## config.mk

```make
export PLATFORM = asap7
export DESIGN_NAME = sprite_line_scheduler
export DESIGN_NICKNAME = d
export VERILOG_FILES = /design/src/rtl/sprite_line_scheduler_pkg.sv /design/src/rtl/sprite_line_scheduler_table.sv /design/src/rtl/sprite_line_scheduler.sv
export SDC_FILE = /design/constraint.sdc
export NUM_CORES = 1
export LEC_CHECK = 0
export BUFFER_PORTS_ARGS = -buffer_cell BUFx2_ASAP7_75t_R
export CAP_MARGIN = 25
export CORE_MARGIN = 1
export CORE_UTILIZATION = 50
export CORNER = TC
export CTS_BUF_LIST = BUFx16f_ASAP7_75t_R
export DETAILED_ROUTE_END_ITERATION = 16
export PLACE_DENSITY = 0.66
export SYNTH_ARGS = -nofsm -noshare
export SYNTH_HDL_FRONTEND = slang
export SYNTH_HIERARCHICAL = 1
export SYNTH_MINIMUM_KEEP_SIZE = 0
export SYNTH_SLANG_ARGS = --single-unit
```

## constraint.sdc

```tcl
# times in ps, capacitances in fF
create_clock -name clk -period 1090 [get_ports clk]
set_input_delay 54.5 -clock clk [delete_from_list [all_inputs] [get_ports clk]]
set_output_delay 54.5 -clock clk [all_outputs]
set_load 1 [all_outputs]
```

## src/rtl/sprite_line_scheduler_pkg.sv

```systemverilog
// Shared constants for the sprite line scheduler: sprite word layout,
// compare widths and FSM state encodings.
package sprite_line_scheduler_pkg;

    localparam int COORD_W     = 10;
    localparam int CMP_W       = 11;
    localparam int PIX_X_W     = 11;
    localparam int PIX_Y_W     = 10;
    localparam int ADDR_W      = 10;
    localparam int WORD_BASE_W = 2 * COORD_W + 1;

    // Field offsets measured from the top of the element field (element sits at bit 0).
    localparam int Y_OFS   = 0;
    localparam int X_OFS   = COORD_W;
    localparam int ACT_OFS = 2 * COORD_W;

    typedef enum logic [1:0] {
        IDLE = 2'd0,
        SCAN = 2'd1,
        WAIT = 2'd2
    } scan_state_e;

    function automatic int word_width(input int element_w);
        return WORD_BASE_W + element_w;
    endfunction

endpackage

```

## src/rtl/sprite_line_scheduler_table.sv

```systemverilog
// Sprite attribute table: one write port, one combinational indexed read port,
// so a same-edge write is observed by the reader as the old contents.
module sprite_table
    import sprite_line_scheduler_pkg::*;
#(
    parameter int ELEMENT = 5,
    parameter int SLOTS   = 32
) (
    input  logic                             clk,
    input  logic                             reset,
    input  logic                             wr_en_i,
    input  logic [$clog2(SLOTS)-1:0]         wr_slot_i,
    input  logic [WORD_BASE_W+ELEMENT-1:0]   wr_data_i,
    input  logic [$clog2(SLOTS)-1:0]         rd_slot_i,
    output logic [WORD_BASE_W+ELEMENT-1:0]   rd_data_o
);
    localparam int WORD_W  = word_width(ELEMENT);
    localparam int ACT_BIT = ELEMENT + ACT_OFS;

    logic [WORD_W-1:0] mem_q [SLOTS];

    // Only the active bits need clearing; other fields are don't-care while inactive.
    always_ff @(posedge clk) begin
        if (reset) begin
            for (int i = 0; i < SLOTS; i++) begin
                mem_q[i][ACT_BIT] <= 1'b0;
            end
        end else if (wr_en_i) begin
            mem_q[wr_slot_i] <= wr_data_i;
        end
    end

    assign rd_data_o = mem_q[rd_slot_i];

endmodule

```

## src/rtl/sprite_line_scheduler.sv

```systemverilog
// Per-line sprite scheduler: scans the sprite table during blanking into a shadow
// line buffer, swaps it in at the line start, and emits the winning sprite pixel.
module sprite_line_scheduler
    import sprite_line_scheduler_pkg::*;
#(
    parameter int ELEMENT  = 5,
    parameter int SLOTS    = 32,
    parameter int MAX_LINE = 4,
    parameter int SIZE     = 20,
    parameter int H_ACTIVE = 640,
    parameter int V_TOTAL  = 525
) (
    input  logic                           clk,
    input  logic                           reset,
    input  logic [PIX_X_W-1:0]             pixel_x,
    input  logic [PIX_Y_W-1:0]             pixel_y,
    input  logic                           wr_en,
    input  logic [$clog2(SLOTS)-1:0]       wr_slot,
    input  logic [WORD_BASE_W+ELEMENT-1:0] wr_data,
    output logic                           ready,
    output logic [ELEMENT-1:0]             element,
    output logic [ADDR_W-1:0]              address,
    output logic                           overflow
);
    localparam int SLOT_W = $clog2(SLOTS);
    localparam int WORD_W = word_width(ELEMENT);
    localparam int CNT_W  = $clog2(MAX_LINE + 1);
    localparam int IDX_W  = (MAX_LINE > 1) ? $clog2(MAX_LINE) : 1;

    scan_state_e         state_q;
    logic [SLOT_W-1:0]   scan_idx_q;
    logic [CMP_W-1:0]    y_next_q;
    logic                overflow_q;

    logic [COORD_W-1:0]  shd_x_q   [MAX_LINE];
    logic [COORD_W-1:0]  shd_row_q [MAX_LINE];
    logic [ELEMENT-1:0]  shd_el_q  [MAX_LINE];
    logic [CNT_W-1:0]    shd_cnt_q;
    logic [COORD_W-1:0]  act_x_q   [MAX_LINE];
    logic [COORD_W-1:0]  act_row_q [MAX_LINE];
    logic [ELEMENT-1:0]  act_el_q  [MAX_LINE];
    logic [CNT_W-1:0]    act_cnt_q;

    logic                ready_q;
    logic [ELEMENT-1:0]  element_q;
    logic [ADDR_W-1:0]   address_q;

    logic [WORD_W-1:0]   rd_data;
    logic                rd_active;
    logic [COORD_W-1:0]  rd_x;
    logic [COORD_W-1:0]  rd_y;
    logic [ELEMENT-1:0]  rd_el;
    logic [CMP_W-1:0]    y_top;
    logic [CMP_W-1:0]    y_bot;
    logic [CMP_W-1:0]    y_target;
    logic                scan_hit;
    logic [COORD_W-1:0]  scan_row;

    sprite_table #(
        .ELEMENT (ELEMENT),
        .SLOTS   (SLOTS)
    ) u_table (
        .clk       (clk),
        .reset     (reset),
        .wr_en_i   (wr_en),
        .wr_slot_i (wr_slot),
        .wr_data_i (wr_data),
        .rd_slot_i (scan_idx_q),
        .rd_data_o (rd_data)
    );

    assign rd_active = rd_data[ELEMENT + ACT_OFS];
    assign rd_x      = rd_data[ELEMENT + X_OFS +: COORD_W];
    assign rd_y      = rd_data[ELEMENT + Y_OFS +: COORD_W];
    assign rd_el     = rd_data[ELEMENT-1:0];

    // 11-bit compares keep sprites near 1023 clipped instead of wrapping to the top.
    assign y_top    = {1'b0, rd_y};
    assign y_bot    = y_top + CMP_W'(SIZE - 1);
    assign scan_hit = rd_active && (y_top <= y_next_q) && (y_next_q <= y_bot);
    assign scan_row = COORD_W'(y_next_q - y_top);
    assign y_target = (pixel_y == PIX_Y_W'(V_TOTAL - 1)) ? '0 : ({1'b0, pixel_y} + CMP_W'(1));

    always_ff @(posedge clk) begin
        if (reset) begin
            state_q    <= IDLE;
            scan_idx_q <= '0;
            y_next_q   <= '0;
            shd_cnt_q  <= '0;
            act_cnt_q  <= '0;
            overflow_q <= 1'b0;
        end else begin
            case (state_q)
                IDLE: begin
                    if (pixel_x == PIX_X_W'(H_ACTIVE)) begin
                        state_q    <= SCAN;
                        scan_idx_q <= '0;
                        y_next_q   <= y_target;
                        shd_cnt_q  <= '0;
                    end
                end
                SCAN: begin
                    if (pixel_x == '0) begin
                        state_q <= IDLE;
                    end else begin
                        if (scan_hit) begin
                            if (shd_cnt_q < CNT_W'(MAX_LINE)) begin
                                shd_x_q[IDX_W'(shd_cnt_q)]   <= rd_x;
                                shd_row_q[IDX_W'(shd_cnt_q)] <= scan_row;
                                shd_el_q[IDX_W'(shd_cnt_q)]  <= rd_el;
                                shd_cnt_q                    <= shd_cnt_q + CNT_W'(1);
                            end else begin
                                overflow_q <= 1'b1;
                            end
                        end
                        if (scan_idx_q == SLOT_W'(SLOTS - 1)) begin
                            state_q <= WAIT;
                        end else begin
                            scan_idx_q <= scan_idx_q + SLOT_W'(1);
                        end
                    end
                end
                WAIT: begin
                    if (pixel_x == '0) begin
                        state_q   <= IDLE;
                        act_x_q   <= shd_x_q;
                        act_row_q <= shd_row_q;
                        act_el_q  <= shd_el_q;
                        act_cnt_q <= shd_cnt_q;
                    end
                end
                default: state_q <= IDLE;
            endcase
        end
    end

    logic [MAX_LINE-1:0] draw_hit;
    logic                win_found;
    logic [IDX_W-1:0]    win_idx;
    logic [ADDR_W-1:0]   address_d;

    for (genvar gi = 0; gi < MAX_LINE; gi++) begin : g_cmp
        logic [CMP_W-1:0] lo_x;
        logic [CMP_W-1:0] hi_x;
        assign lo_x         = {1'b0, act_x_q[gi]};
        assign hi_x         = lo_x + CMP_W'(SIZE - 1);
        assign draw_hit[gi] = (act_cnt_q > CNT_W'(gi)) && (lo_x <= pixel_x) && (pixel_x <= hi_x);
    end

    // Walk downward so the lowest buffer index (lowest slot) ends up the winner.
    always_comb begin
        win_found = 1'b0;
        win_idx   = '0;
        for (int i = MAX_LINE - 1; i >= 0; i--) begin
            if (draw_hit[i]) begin
                win_found = 1'b1;
                win_idx   = IDX_W'(i);
            end
        end
    end

    assign address_d = (act_row_q[win_idx] * ADDR_W'(SIZE))
                     + ADDR_W'(pixel_x - {1'b0, act_x_q[win_idx]});

    always_ff @(posedge clk) begin
        if (reset) begin
            ready_q   <= 1'b0;
            element_q <= '0;
            address_q <= '0;
        end else begin
            ready_q <= win_found;
            if (win_found) begin
                element_q <= act_el_q[win_idx];
                address_q <= address_d;
            end
        end
    end

    assign ready    = ready_q;
    assign element  = element_q;
    assign address  = address_q;
    assign overflow = overflow_q;

endmodule
```

==> results.py, run 1 <==
metrics = {
    "finish": {
        "n_antenna_cell": 0,
        "synthToLayoutAreaGrowth_pct": 0.953,
        "drive_gt1_frac": 0.235,
        "final_area_um2": 772,
        "fillers": 7655,
        "finish.net_count": 5832,
    },
    "route": {
        "residual_drc_count": 0,
        "detailed_route_iter0_violations": 1378,
        "detail_route.wl_per_cell_um": 2.81,
        "first_pass_iters": 4,
        "route.final.wire_length_um": 17300,
        "number_of_vias_in_the_routed_layout": 51998,
        "antenna_violating_nets_left": 0,
        "via_per_inst": 8.42,
    },
    "sta": {
        "finalSetupViolCount": 0,
        "slew_violations": 0,
        "setup_repair_after_global_routing_missed_its_margin": "false",
        "clock.fmax_mhz": 959,
        "layout_worst_path_cycle_share": 0.956,
        "hold_ws_ps": 11.4,
        "final.setup.tns_ps": 0,
        "clock-skew-final_ps": 16.8,
        "finalHoldViolations": 0,
        "timing_worst_slew_pin_value_ps": 306,
        "timing.max_slew.rel_slack": 0.0425,
        "timing.final.crit_period_ps": 1043,
    },
    "floorplanning": {
        "dieArea_um2": 1690,
        "io-pin-count": 72,
        "initial_utilization": 0.504,
        "die_height_um": 41.1,
        "fp.coreArea_um2": 1520,
        "rows": 144,
        "floorplan.die.width_um": 41.1,
    },
    "global_routing": {
        "grt_util_all_layers": 0.118,
        "grt_remaining_overflow": 0,
        "grt_pass1_vias": 44690,
        "grt_pass1_wl_um": 25700,
        "grt_max_degree": 105,
    },
    "worst_hold_path": {
        "hold_path.class": "in2reg",
        "number_of_cells_on_the_worst_hold_path": 4,
    },
    "clock_network": {
        "cts-buffers-inserted": 58,
        "cts_root_buffer": "BUFx16f_ASAP7_75t_R",
        "cts-resized-gates": 0,
        "max_h_tree_level": 2,
        "cts_post_setup_buffers_inserted": 0,
        "cts.hold.buffers_added": 6,
        "worst_skew_pair.late_latency_ps": 98,
        "clock_path_buffers": 3,
        "tritoncts_clock_tree": "built",
        "clkSlewWorstSetupHoldPaths_ps": 18,
        "numClockSinks": 1057,
    },
    "critical_path": {
        "rrSetupSlack_ps": 47,
        "endpoint_of_the_worst_setup_timing_path": "address[9]$_SDFFE_PP0P_",
        "worst_r2r_path_depth": 27,
        "setup.worst_path.end_class": "register",
        "worst_r2r_startpoint": "act_x_q[0]$_DFFE_PP_",
        "worstSetupPathType": "reg2reg",
        "critical_path_depth": 27,
        "cp_data_arrival_time_ps": 1128,
        "delay_heaviest_family_cp": "simple AND/OR/NAND/NOR gates",
        "worstPathRequired_ps": 1176,
        "crit_path_frequent_cell": "MAJx2_ASAP7_75t_R",
        "critical_path.slowest_cell": "DFFHQNx1_ASAP7_75t_R",
        "beginning_of_the_critical_path": "act_x_q[0]$_DFFE_PP_",
        "worst_setup_path_start_kind": "register",
        "critical_path.reg2reg.endpoint": "address[9]$_SDFFE_PP0P_",
        "timing.critical_path.fanout_max": 13,
        "critPathBufInv": 2,
        "cp_max_stage_delay_ps": 88,
    },
    "placement": {
        "finalWeightedCongestion": 0.603,
        "place.port_buffers": 71,
        "placed_inst_area_um2": 747,
        "post-dp-hpwl_um": 10400,
    },
    "yosys": {
        "syn_inst": 6086,
        "postSynthAreaPerCell_um2": 0.126,
        "synthesis.yosys.warnings": 33,
        "yosys_most_used_dff": "DFFHQNx1_ASAP7_75t_R",
        "ys_async_sr_fraction": 0,
        "synth_seq_cells": 1057,
        "synth_cell_type_count": 48,
        "synth-seq-area-share": 0.403,
        "syn_area_um2": 765,
        "synth_nets": 6153,
    },
    "power": {
        "power_leakage_nw": 710,
        "vdd.ir_drop.worst_v": 0.00178,
        "power-per-cell-area_nw_per_um2": 3600,
    },
    "run": {
        "timing.max_cap.violations": 0,
    },
    "status": {
        "run_status": "complete, no violations",
    },
}
-- per-layer routing --
layer / vias up / part of all wire / wire [um] / GRT usage
M3: 2668 / 0.49 / 8430 / 0.245
M4: 184 / 0.079 / 1380 / 0.0171
M2: 29284 / 0.42 / 7200 / 0.294
M6: 0 / 0 / 0 / 0
M5: 2 / 0.018 / 318 / 0.0168
M1: 19860 / - / - / -
M7: - / 0 / 0 / 0
-- registers in the layout (all words and copies together) (netlist names) --
register / count
state_q: 2
shd_el_q: 20
act_cnt_q: 3
element: 5
shd_row_q: 32
shd_cnt_q: 3
act_x_q: 40
y_next_q: 11
address: 10
overflow: 1
ready: 1
u_table/mem_q: 832
act_el_q: 20
scan_idx_q: 5
shd_x_q: 40
act_row_q: 32
-- through the flow --
step | power (W) | util | setup WS [ps] | std cells
final | 0.00278 | 0.509 | 47.4 | 6174
after detailed placement | 0.00196 | 0.492 | 57.4 | 6060
after global placement | 0.00196 | 0.492 | 63.3 | 6060
after floorplan | 0.00192 | - | 143 | 6086
after global routing | 0.00284 | 0.509 | 17.8 | 6174
after CTS | 0.00278 | 0.509 | 56.7 | 6174
-- cell usage after synthesis, drive strengths merged (11+ instances only) --
library cell | count | area [um^2]
AND2 | 131 | 11.5
AND3 | 253 | 22.1
AND4 | 26 | 2.65
AO21 | 833 | 72.9
AO22 | 17 | 2.25
AO221 | 47 | 6.85
AO32 | 12 | 1.40
AO33 | 28 | 4.08
AOI21 | 83 | 9.68
BUF | 556 | 43.5
DFFHQN | 1057 | 308
FA | 12 | 2.45
INV | 529 | 23.2
MAJ | 30 | 3.94
NAND2 | 666 | 58.3
NOR2 | 591 | 51.7
NOR3 | 18 | 2.89
OA21 | 225 | 23.0
OA211 | 493 | 57.5
OA22 | 11 | 1.60
OAI21 | 28 | 3.27
OR2 | 41 | 3.67
OR3 | 155 | 13.6
OR4 | 82 | 8.37
XNOR2 | 58 | 9.32
XOR2 | 48 | 7.70
-- where the power goes --
part	leakage [nW]	internal (W)	switching, W
combinational	438	0.000240	0.000180
sequential	235	0.00140	0.000108
clock	36.6	0.000420	0.000427
total	710	0.00206	0.000715
-- placed cells by master (no fill, tap or decap), types with 11 or more instances in the layout --
cell / instances
OA211x2_ASAP7_75t_R: 493
AO221x1_ASAP7_75t_R: 47
AND4x1_ASAP7_75t_R: 26
AO22x1_ASAP7_75t_R: 16
AND3x1_ASAP7_75t_R: 253
AO32x1_ASAP7_75t_R: 12
NOR3x1_ASAP7_75t_R: 18
BUFx6f_ASAP7_75t_R: 15
XOR2x2_ASAP7_75t_R: 48
AOI21x1_ASAP7_75t_R: 83
BUFx2_ASAP7_75t_R: 77
OR3x1_ASAP7_75t_R: 155
OAI21x1_ASAP7_75t_R: 28
OA21x2_ASAP7_75t_R: 225
DFFHQNx1_ASAP7_75t_R: 1057
INVx1_ASAP7_75t_R: 534
INVx2_ASAP7_75t_R: 21
NAND2x1_ASAP7_75t_R: 666
MAJx2_ASAP7_75t_R: 30
OR4x1_ASAP7_75t_R: 82
FAx1_ASAP7_75t_R: 12
AO21x1_ASAP7_75t_R: 830
BUFx16f_ASAP7_75t_R: 64
NOR2x1_ASAP7_75t_R: 591
XNOR2x2_ASAP7_75t_R: 57
OR2x2_ASAP7_75t_R: 40
AND2x2_ASAP7_75t_R: 130
BUFx3_ASAP7_75t_R: 82
AO33x2_ASAP7_75t_R: 28
OA22x2_ASAP7_75t_R: 11
-- how the worst min path moves through the flow --
stage                                       from                        to  slack (ps)
after floorplan           act_row_q[5]$_DFFE_PP_    act_row_q[5]$_DFFE_PP_          50
after global placement    shd_row_q[7]$_DFFE_PP_    shd_row_q[7]$_DFFE_PP_          52
after detailed placement  shd_row_q[7]$_DFFE_PP_    shd_row_q[7]$_DFFE_PP_          53
after CTS                             pixel_y[3]  y_next_q[3]$_SDFFE_PP0P_           2
after global routing                  pixel_y[3]  y_next_q[3]$_SDFFE_PP0P_           8
final                                 pixel_y[3]  y_next_q[3]$_SDFFE_PP0P_          11
-- cell families after synthesis --
logic type,synth area share
DFF,0.403
and+or+nand+nor,0.232
buffers and inverters,0.0872
xor gates and xnor gates,0.0222
adders and majority gates,0.00835
AOI/OAI and AO/OA,0.247
-- area by class of cell --
type | count | area (um^2) | area share
multi-input cells | 3944 | 390 | 0.505
flip-flops and latches | 1057 | 308 | 0.399
inverters | 529 | 23.3 | 0.0302
clock buffers | 64 | 20.5 | 0.0266
repair buffers | 175 | 15.2 | 0.0197
well taps | 361 | 10.5 | 0.0136
clock inverters | 44 | 4.45 | 0.00576
-- tightest hold or removal path, stage by stage --
cell	delay, ps
BUFx2_ASAP7_75t_R	13
BUFx2_ASAP7_75t_R	20
XNOR2x2_ASAP7_75t_R	24
OAI22x1_ASAP7_75t_R	8
No activity file was read; power rests on OpenSTA's default activity.
==> inputs of run 2 (changes only) <==
Settings changed: CORE_UTILIZATION 50 to 40, PLACE_DENSITY 0.66 to 0.55, REMOVE_ABC_BUFFERS from default to 1.
==> run 2 against run 1 <==
Cell count grew 0.91%; combinational power hardly changed; core utilization is 10 points lower; worst hold slack improved by 1.7 ps; fmax shrank 0.42%; clock power grew 2%; first-iteration DRC count shrank 8.6%; register-to-register slack worse by 4 ps; sequential power barely moved; wire length is 7.9% higher; critical path type unchanged.
==> results.py, run 2 (synthesized netlist as in run 1, its figures left out) <==
metrics = {
    "finish": {
        "non_filler_cells_final": 6230,
        "layout_commonest_cell": "DFFHQNx1_ASAP7_75t_R",
        "fillers": 9265,
        "largest-register": "u_table/mem_q",
        "largest_register_ffs": 832,
        "drive_gt1_frac": 0.238,
        "synthToLayoutAreaGrowth_pct": 1.28,
        "reg.largest.list": "u_table/mem_q x832, act_x_q x40, shd_x_q x40",
        "final_area_um2": 775,
        "final_cell_mix": "1,057 x DFFHQNx1_ASAP7_75t_R, 830 x AO21x1_ASAP7_75t_R, 665 x NAND2x1_ASAP7_75t_R",
        "n_antenna_cell": 0,
        "finish.net_count": 5844,
    },
    "power": {
        "power_leakage_nw": 713,
        "power-per-cell-area_nw_per_um2": 3610,
        "vdd.ir_drop.worst_v": 0.00217,
        "design_power_total_w": 0.00280,
    },
    "global_routing": {
        "grt_remaining_overflow": 0,
        "grt_pass1_vias": 45065,
        "grt_max_degree": 119,
        "grt_pass1_wl_um": 27200,
        "gr-usage-m3": 0.220,
        "top_usage_layer": "M2",
        "grt.m2_usage": 0.253,
        "gr-usage-m4": 0.0131,
        "grt_util_all_layers": 0.103,
    },
    "critical_path": {
        "timing.critical_path.fanout_max": 24,
        "cp_max_stage_delay_ps": 76,
        "worstSetupPathType": "reg2reg",
        "worst_setup_path_start_kind": "register",
        "crit_path_frequent_cell": "MAJx2_ASAP7_75t_R",
        "cp_data_arrival_time_ps": 1132,
        "setup.worst_path.end_class": "register",
        "worstPathRequired_ps": 1175,
        "critical_path.slowest_cell": "DFFHQNx1_ASAP7_75t_R",
    },
    "floorplanning": {
        "initial_utilization": 0.403,
        "fp.coreArea_um2": 1900,
        "dieArea_um2": 2090,
        "die_height_um": 45.7,
        "floorplan.die.width_um": 45.7,
        "io-pin-count": 72,
        "rows": 161,
    },
    "route": {
        "route.final.wire_length_um": 18700,
        "detail_route.wl_per_cell_um": 3.00,
        "residual_drc_count": 0,
        "antenna_violating_nets_left": 0,
        "via_per_inst": 8.32,
        "first_pass_iters": 4,
        "number_of_vias_in_the_routed_layout": 51849,
        "detailed_route_iter0_violations": 1259,
    },
    "sta": {
        "finalSetupViolCount": 0,
        "slew_violations": 0,
        "setup_repair_after_global_routing_missed_its_margin": "false",
        "finalHoldViolations": 0,
        "timing_worst_slew_pin_value_ps": 264,
        "timing.final.crit_period_ps": 1047,
        "layout_worst_path_cycle_share": 0.961,
        "clock-skew-final_ps": 17.7,
        "clock.fmax_mhz": 955,
        "timing.max_slew.rel_slack": 0.173,
    },
    "placement": {
        "finalWeightedCongestion": 0.562,
        "place.port_buffers": 71,
        "place.detailed.instances": 6113,
        "post-dp-hpwl_um": 11100,
        "placed_inst_area_um2": 749,
    },
    "clock_network": {
        "cts_root_buffer": "BUFx16f_ASAP7_75t_R",
        "cts_post_setup_buffers_inserted": 0,
        "worst_skew_pair.late_latency_ps": 101,
        "cts-buffers-inserted": 59,
        "clock_path_buffers": 3,
        "clkSlewWorstSetupHoldPaths_ps": 17,
        "tritoncts_clock_tree": "built",
        "max_h_tree_level": 2,
        "numClockSinks": 1057,
    },
    "run": {
        "timing.max_cap.violations": 0,
    },
    "worst_hold_path": {
        "hold_path.class": "in2reg",
    },
    "status": {
        "run_status": "complete, no violations",
    },
}
## run 2: cell types whose count changed in the layout (fill, tap and decap cells not counted), moves of 2 or more
| cell | delta |
|---|---|
| BUFx3_ASAP7_75t_R | +11 |
| INVx2_ASAP7_75t_R | +8 |
| INVx1_ASAP7_75t_R | -5 |
| CKINVDCx11_ASAP7_75t_R | -4 |
| INVx3_ASAP7_75t_R | -3 |
| INVx8_ASAP7_75t_R | +2 |
## run 2: through the flow
step / hold WS (ps) / utilization / TNS [ps] / worst slack [ps]
final: 13.1 / 0.408 / 0 / 43.0
after floorplan: 50.0 / - / -361263 / -3795
after detailed placement: 52.5 / 0.394 / 0 / 30.3
after global placement: 52.1 / 0.394 / 0 / 35.3
after global routing: 7.45 / 0.408 / 0 / 19.8
after CTS: 0.651 / 0.408 / 0 / 34.6
## run 2: where the power goes
part	leakage [nW]	switching, W	internal (W)
combinational	440	0.000181	0.000240
sequential	235	0.000107	0.00140
clock	37.3	0.000438	0.000427
total	713	0.000727	0.00207
## run 2: worst max-delay path: cells and delay by family (launching register included)
kind | cells | cell delay [ps]
DFF | 1 | 76
AOI/OAI and AO/OA | 7 | 329
buffers and inverters | 2 | 58
adders and majority gates | 8 | 288
and+or+nand+nor | 9 | 242
xor gates and xnor gates | 1 | 28
## run 2: repair_timing
| item | in CTS | in global routing |
|---|---|---|
| setup endpoints to repair | 0 | 1 |
| endpoints found under the hold margin | 4 | 0 |
| hold buffers | 6 | 0 |
| resized for setup | 0 | 1 |
## run 2: path summary, 6_finish.rpt
kind,cells after the start,start,slack (ps),endpoint
setup / recovery,27,act_x_q[31]$_DFFE_PP_,43,address[9]$_SDFFE_PP0P_
hold / removal,4,pixel_y[2],13,y_next_q[2]$_SDFFE_PP0P_
setup reg to reg,27,act_x_q[31]$_DFFE_PP_,43,address[9]$_SDFFE_PP0P_
hold reg to reg,1,act_el_q[3]$_DFFE_PP_,52,act_el_q[3]$_DFFE_PP_
## run 2: cell type report
class                           instances  area, um^2  area share
Timing Repair Buffer                  186        16.1      0.0208
Tap cell                              403        11.8      0.0152
Clock buffer                           65        20.8      0.0269
Inverter                              529        23.3      0.0301
Clock inverter                         46        4.34     0.00561
Multi-Input combinational cell       3944         390       0.503
Sequential cell                      1057         308       0.398
## run 2: routing by layer
layer  routed length, um  part of all wire
M3                  9300              0.50
M6                     0                 0
M5                   323             0.017
M4                  1100             0.059
M2                  7980              0.43
M7                     0                 0
==> inputs of run 3 (changes only) <==
Settings changed: ABC_AREA from default to 1.
==> run 3 against run 2 <==
Sequential share of layout area down 3.8 points; register-to-register slack better by 9.5 ps; total power up 11%; synthesized area up 11%; worst hold slack better by 5.3 ps; die area up 10%.
==> results.py, run 3 <==
metrics = {
    "yosys": {
        "syn_area_um2": 848,
        "yosysMostFrequentCell": "NOR2x1_ASAP7_75t_R",
        "synth_area_leaders": "DFFHQNx1_ASAP7_75t_R 36%, NOR2x1_ASAP7_75t_R 12%, AO21x1_ASAP7_75t_R 11%",
        "ys_async_sr_fraction": 0,
        "synthTopCellsByCount": "1,184 x NOR2x1_ASAP7_75t_R, 1,057 x DFFHQNx1_ASAP7_75t_R, 1,054 x AO21x1_ASAP7_75t_R",
        "synth_seq_cells": 1057,
        "syn_inst": 7045,
        "synth_cell_type_count": 46,
        "synth_area_leader_cell": "DFFHQNx1_ASAP7_75t_R",
        "synth-seq-area-share": 0.363,
        "yosys_most_used_dff": "DFFHQNx1_ASAP7_75t_R",
        "synth_largest_type_area_fraction": 0.363,
        "postSynthAreaPerCell_um2": 0.120,
        "synthesis.yosys.warnings": 33,
    },
    "clock_network": {
        "clkSlewWorstSetupHoldPaths_ps": 18,
        "numClockSinks": 1057,
        "max_h_tree_level": 2,
        "cts_post_setup_buffers_inserted": 0,
        "worst_skew_pair.late_latency_ps": 101,
        "cts-buffers-inserted": 60,
        "clock_path_buffers": 3,
        "cts_root_buffer": "BUFx16f_ASAP7_75t_R",
        "tritoncts_clock_tree": "built",
    },
    "floorplanning": {
        "rows": 170,
        "dieArea_um2": 2310,
        "die_height_um": 48.0,
        "io-pin-count": 72,
        "fp.coreArea_um2": 2110,
        "initial_utilization": 0.402,
        "floorplan.die.width_um": 48.0,
    },
    "global_routing": {
        "grt_remaining_overflow": 0,
        "grt_pass1_vias": 47300,
        "grt_max_degree": 119,
        "grt_pass1_wl_um": 28200,
        "grt_util_all_layers": 0.0977,
    },
    "critical_path": {
        "worst_r2r_path_depth": 32,
        "critPathBufInv": 3,
        "setup.worst_path.end_class": "register",
        "crit_path_frequent_cell": "AOI21x1_ASAP7_75t_R",
        "critical_path.reg2reg.endpoint": "address[9]$_SDFFE_PP0P_",
        "worstPathRequired_ps": 1166,
        "delay_heaviest_family_cp": "compound AO/OA/AOI/OAI gates",
        "worst_setup_path_start_kind": "register",
        "rrSetupSlack_ps": 53,
        "critical_path.slowest_cell": "FAx1_ASAP7_75t_R",
        "timing.critical_path.fanout_max": 23,
        "worst_r2r_startpoint": "act_x_q[33]$_DFFE_PP_",
        "cp_data_arrival_time_ps": 1113,
        "worstSetupPathType": "reg2reg",
        "cp_max_stage_delay_ps": 78,
    },
    "finish": {
        "finish.net_count": 6830,
        "drive_gt1_frac": 0.140,
        "reg.largest.list": "u_table/mem_q x832, act_x_q x40, shd_x_q x40",
        "largest_register_ffs": 832,
        "synthToLayoutAreaGrowth_pct": 0.851,
        "final_core_util": 0.405,
        "layout_commonest_cell": "NOR2x1_ASAP7_75t_R",
        "n_antenna_cell": 0,
        "final_cell_mix": "1,184 x NOR2x1_ASAP7_75t_R, 1,057 x DFFHQNx1_ASAP7_75t_R, 1,054 x AO21x1_ASAP7_75t_R",
        "fillers": 10410,
        "final_area_um2": 855,
        "largest-register": "u_table/mem_q",
    },
    "sta": {
        "finalSetupViolCount": 0,
        "hold_ws_ps": 18.3,
        "finalHoldViolations": 0,
        "setup_repair_after_global_routing_missed_its_margin": "false",
        "timing.max_slew.rel_slack": 0.0373,
        "timing_worst_slew_pin_value_ps": 308,
        "layout_worst_path_cycle_share": 0.952,
        "clock.fmax_mhz": 964,
        "timing.final.crit_period_ps": 1037,
        "slew_violations": 0,
        "clock-skew-final_ps": 17.0,
        "final.setup.tns_ps": 0,
    },
    "power": {
        "vdd.ir_drop.worst_v": 0.00183,
        "design_power_total_w": 0.00311,
        "power_leakage_nw": 738,
        "power-per-cell-area_nw_per_um2": 3640,
    },
    "placement": {
        "place.port_buffers": 71,
        "post-dp-hpwl_um": 11600,
        "placed_inst_area_um2": 826,
        "finalWeightedCongestion": 0.560,
    },
    "worst_hold_path": {
        "hold_end": "element[3]$_SDFFE_PP0P_",
        "number_of_cells_on_the_worst_hold_path": 3,
        "hold_path.class": "in2reg",
        "startpoint_of_the_lowest_slack_hold_path": "reset",
    },
    "route": {
        "route.final.wire_length_um": 19200,
        "detail_route.wl_per_cell_um": 2.65,
        "detailed_route_iter0_violations": 888,
        "residual_drc_count": 0,
        "first_pass_iters": 4,
        "antenna_violating_nets_left": 0,
        "number_of_vias_in_the_routed_layout": 54044,
        "via_per_inst": 7.46,
    },
    "status": {
        "run_status": "complete, no violations",
    },
    "run": {
        "timing.max_cap.violations": 0,
    },
}
run 3: cell types whose count changed after synthesis, moves of 191 or more:
cell	delta
AO21x1_ASAP7_75t_R	+224
OA211x2_ASAP7_75t_R	-478
BUFx2_ASAP7_75t_R	-191
INVx1_ASAP7_75t_R	+277
AOI21x1_ASAP7_75t_R	+488
NOR2x1_ASAP7_75t_R	+593
OR2x2_ASAP7_75t_R	+296
AND3x1_ASAP7_75t_R	-215
OAI21x1_ASAP7_75t_R	+355
run 3: per-stage QoR:
| step | setup WS [ps] | cells |
|---|---|---|
| 6_report | 52.5 | 7240 |
| 2_1_floorplan | -3569 | 6516 |
| 4_1_cts | 60.6 | 7238 |
| 3_5_place_dp | 59.1 | 7110 |
| 3_3_place_gp | 74.2 | 7109 |
| 5_1_grt | 6.07 | 7240 |
run 3: how the worst max path moves through the flow:
stage	endpoint	slack, ps	cells after the start	from
floorplan	shd_el_q[0]$_DFFE_PP_	-3569	21	scan_idx_q[0]$_SDFFE_PP0P_
global placement	address[9]$_SDFFE_PP0P_	74	33	act_x_q[22]$_DFFE_PP_
detailed placement	address[9]$_SDFFE_PP0P_	59	33	act_x_q[22]$_DFFE_PP_
CTS	address[9]$_SDFFE_PP0P_	61	32	act_x_q[33]$_DFFE_PP_
global route	address[9]$_SDFFE_PP0P_	6	32	act_x_q[33]$_DFFE_PP_
finish	address[9]$_SDFFE_PP0P_	53	32	act_x_q[33]$_DFFE_PP_
run 3: repair_timing:
action,in CTS,in global routing
endpoints found under the hold margin,14,0
hold buffers,15,0
gates resized for setup,0,0
run 3: final cells by class:
cell class / instances / area [um^2] / area share
well taps: 426 / 12.4 / 0.0145
clock inverters: 44 / 5.04 / 0.00590
flip-flops and latches: 1057 / 308 / 0.360
clock buffers: 69 / 22.1 / 0.0259
inverters: 813 / 36.1 / 0.0422
repair buffers: 185 / 16.7 / 0.0195
multi-input cells: 4646 / 455 / 0.532
run 3: power by group:
group / total, W / internal, W / switching, W / leakage (nW)
clock network: 0.000902 / 0.000454 / 0.000448 / 39.9
logic: 0.000651 / 0.000354 / 0.000297 / 462
registers: 0.00156 / 0.00144 / 0.000121 / 236
run 3: worst min-delay path, delay by kind of cell:
kind / cells / cell delay (ps)
buffers and inverters: 2 / 51
AO/OA/AOI/OAI: 1 / 17
run 3: kinds of logic (layout without fill, tap and decap cells):
kind of cell	Yosys count	count (layout)	share of synthesized area
flip-flops	1057	1057	0.363
buffers and inverters	1342	1111	0.100
AND/OR/NAND/NOR	2393	2393	0.255
XOR/XNOR	88	88	0.0167
adder cells (fa/ha/maj)	20	20	0.00413
AO/OA/AOI/OAI	2145	2145	0.261
run 3: metal layers:
metal / share of wire / wire (um) / track usage / vias up
M7: 0 / 0 / 0 / -
M6: 0 / 0 / 0 / 0
M5: 0.015 / 280 / 0.0126 / 0
M4: 0.049 / 939 / 0.0117 / 143
M3: 0.49 / 9400 / 0.203 / 1664
M2: 0.45 / 8580 / 0.246 / 30575
M1: - / - / - / 21662
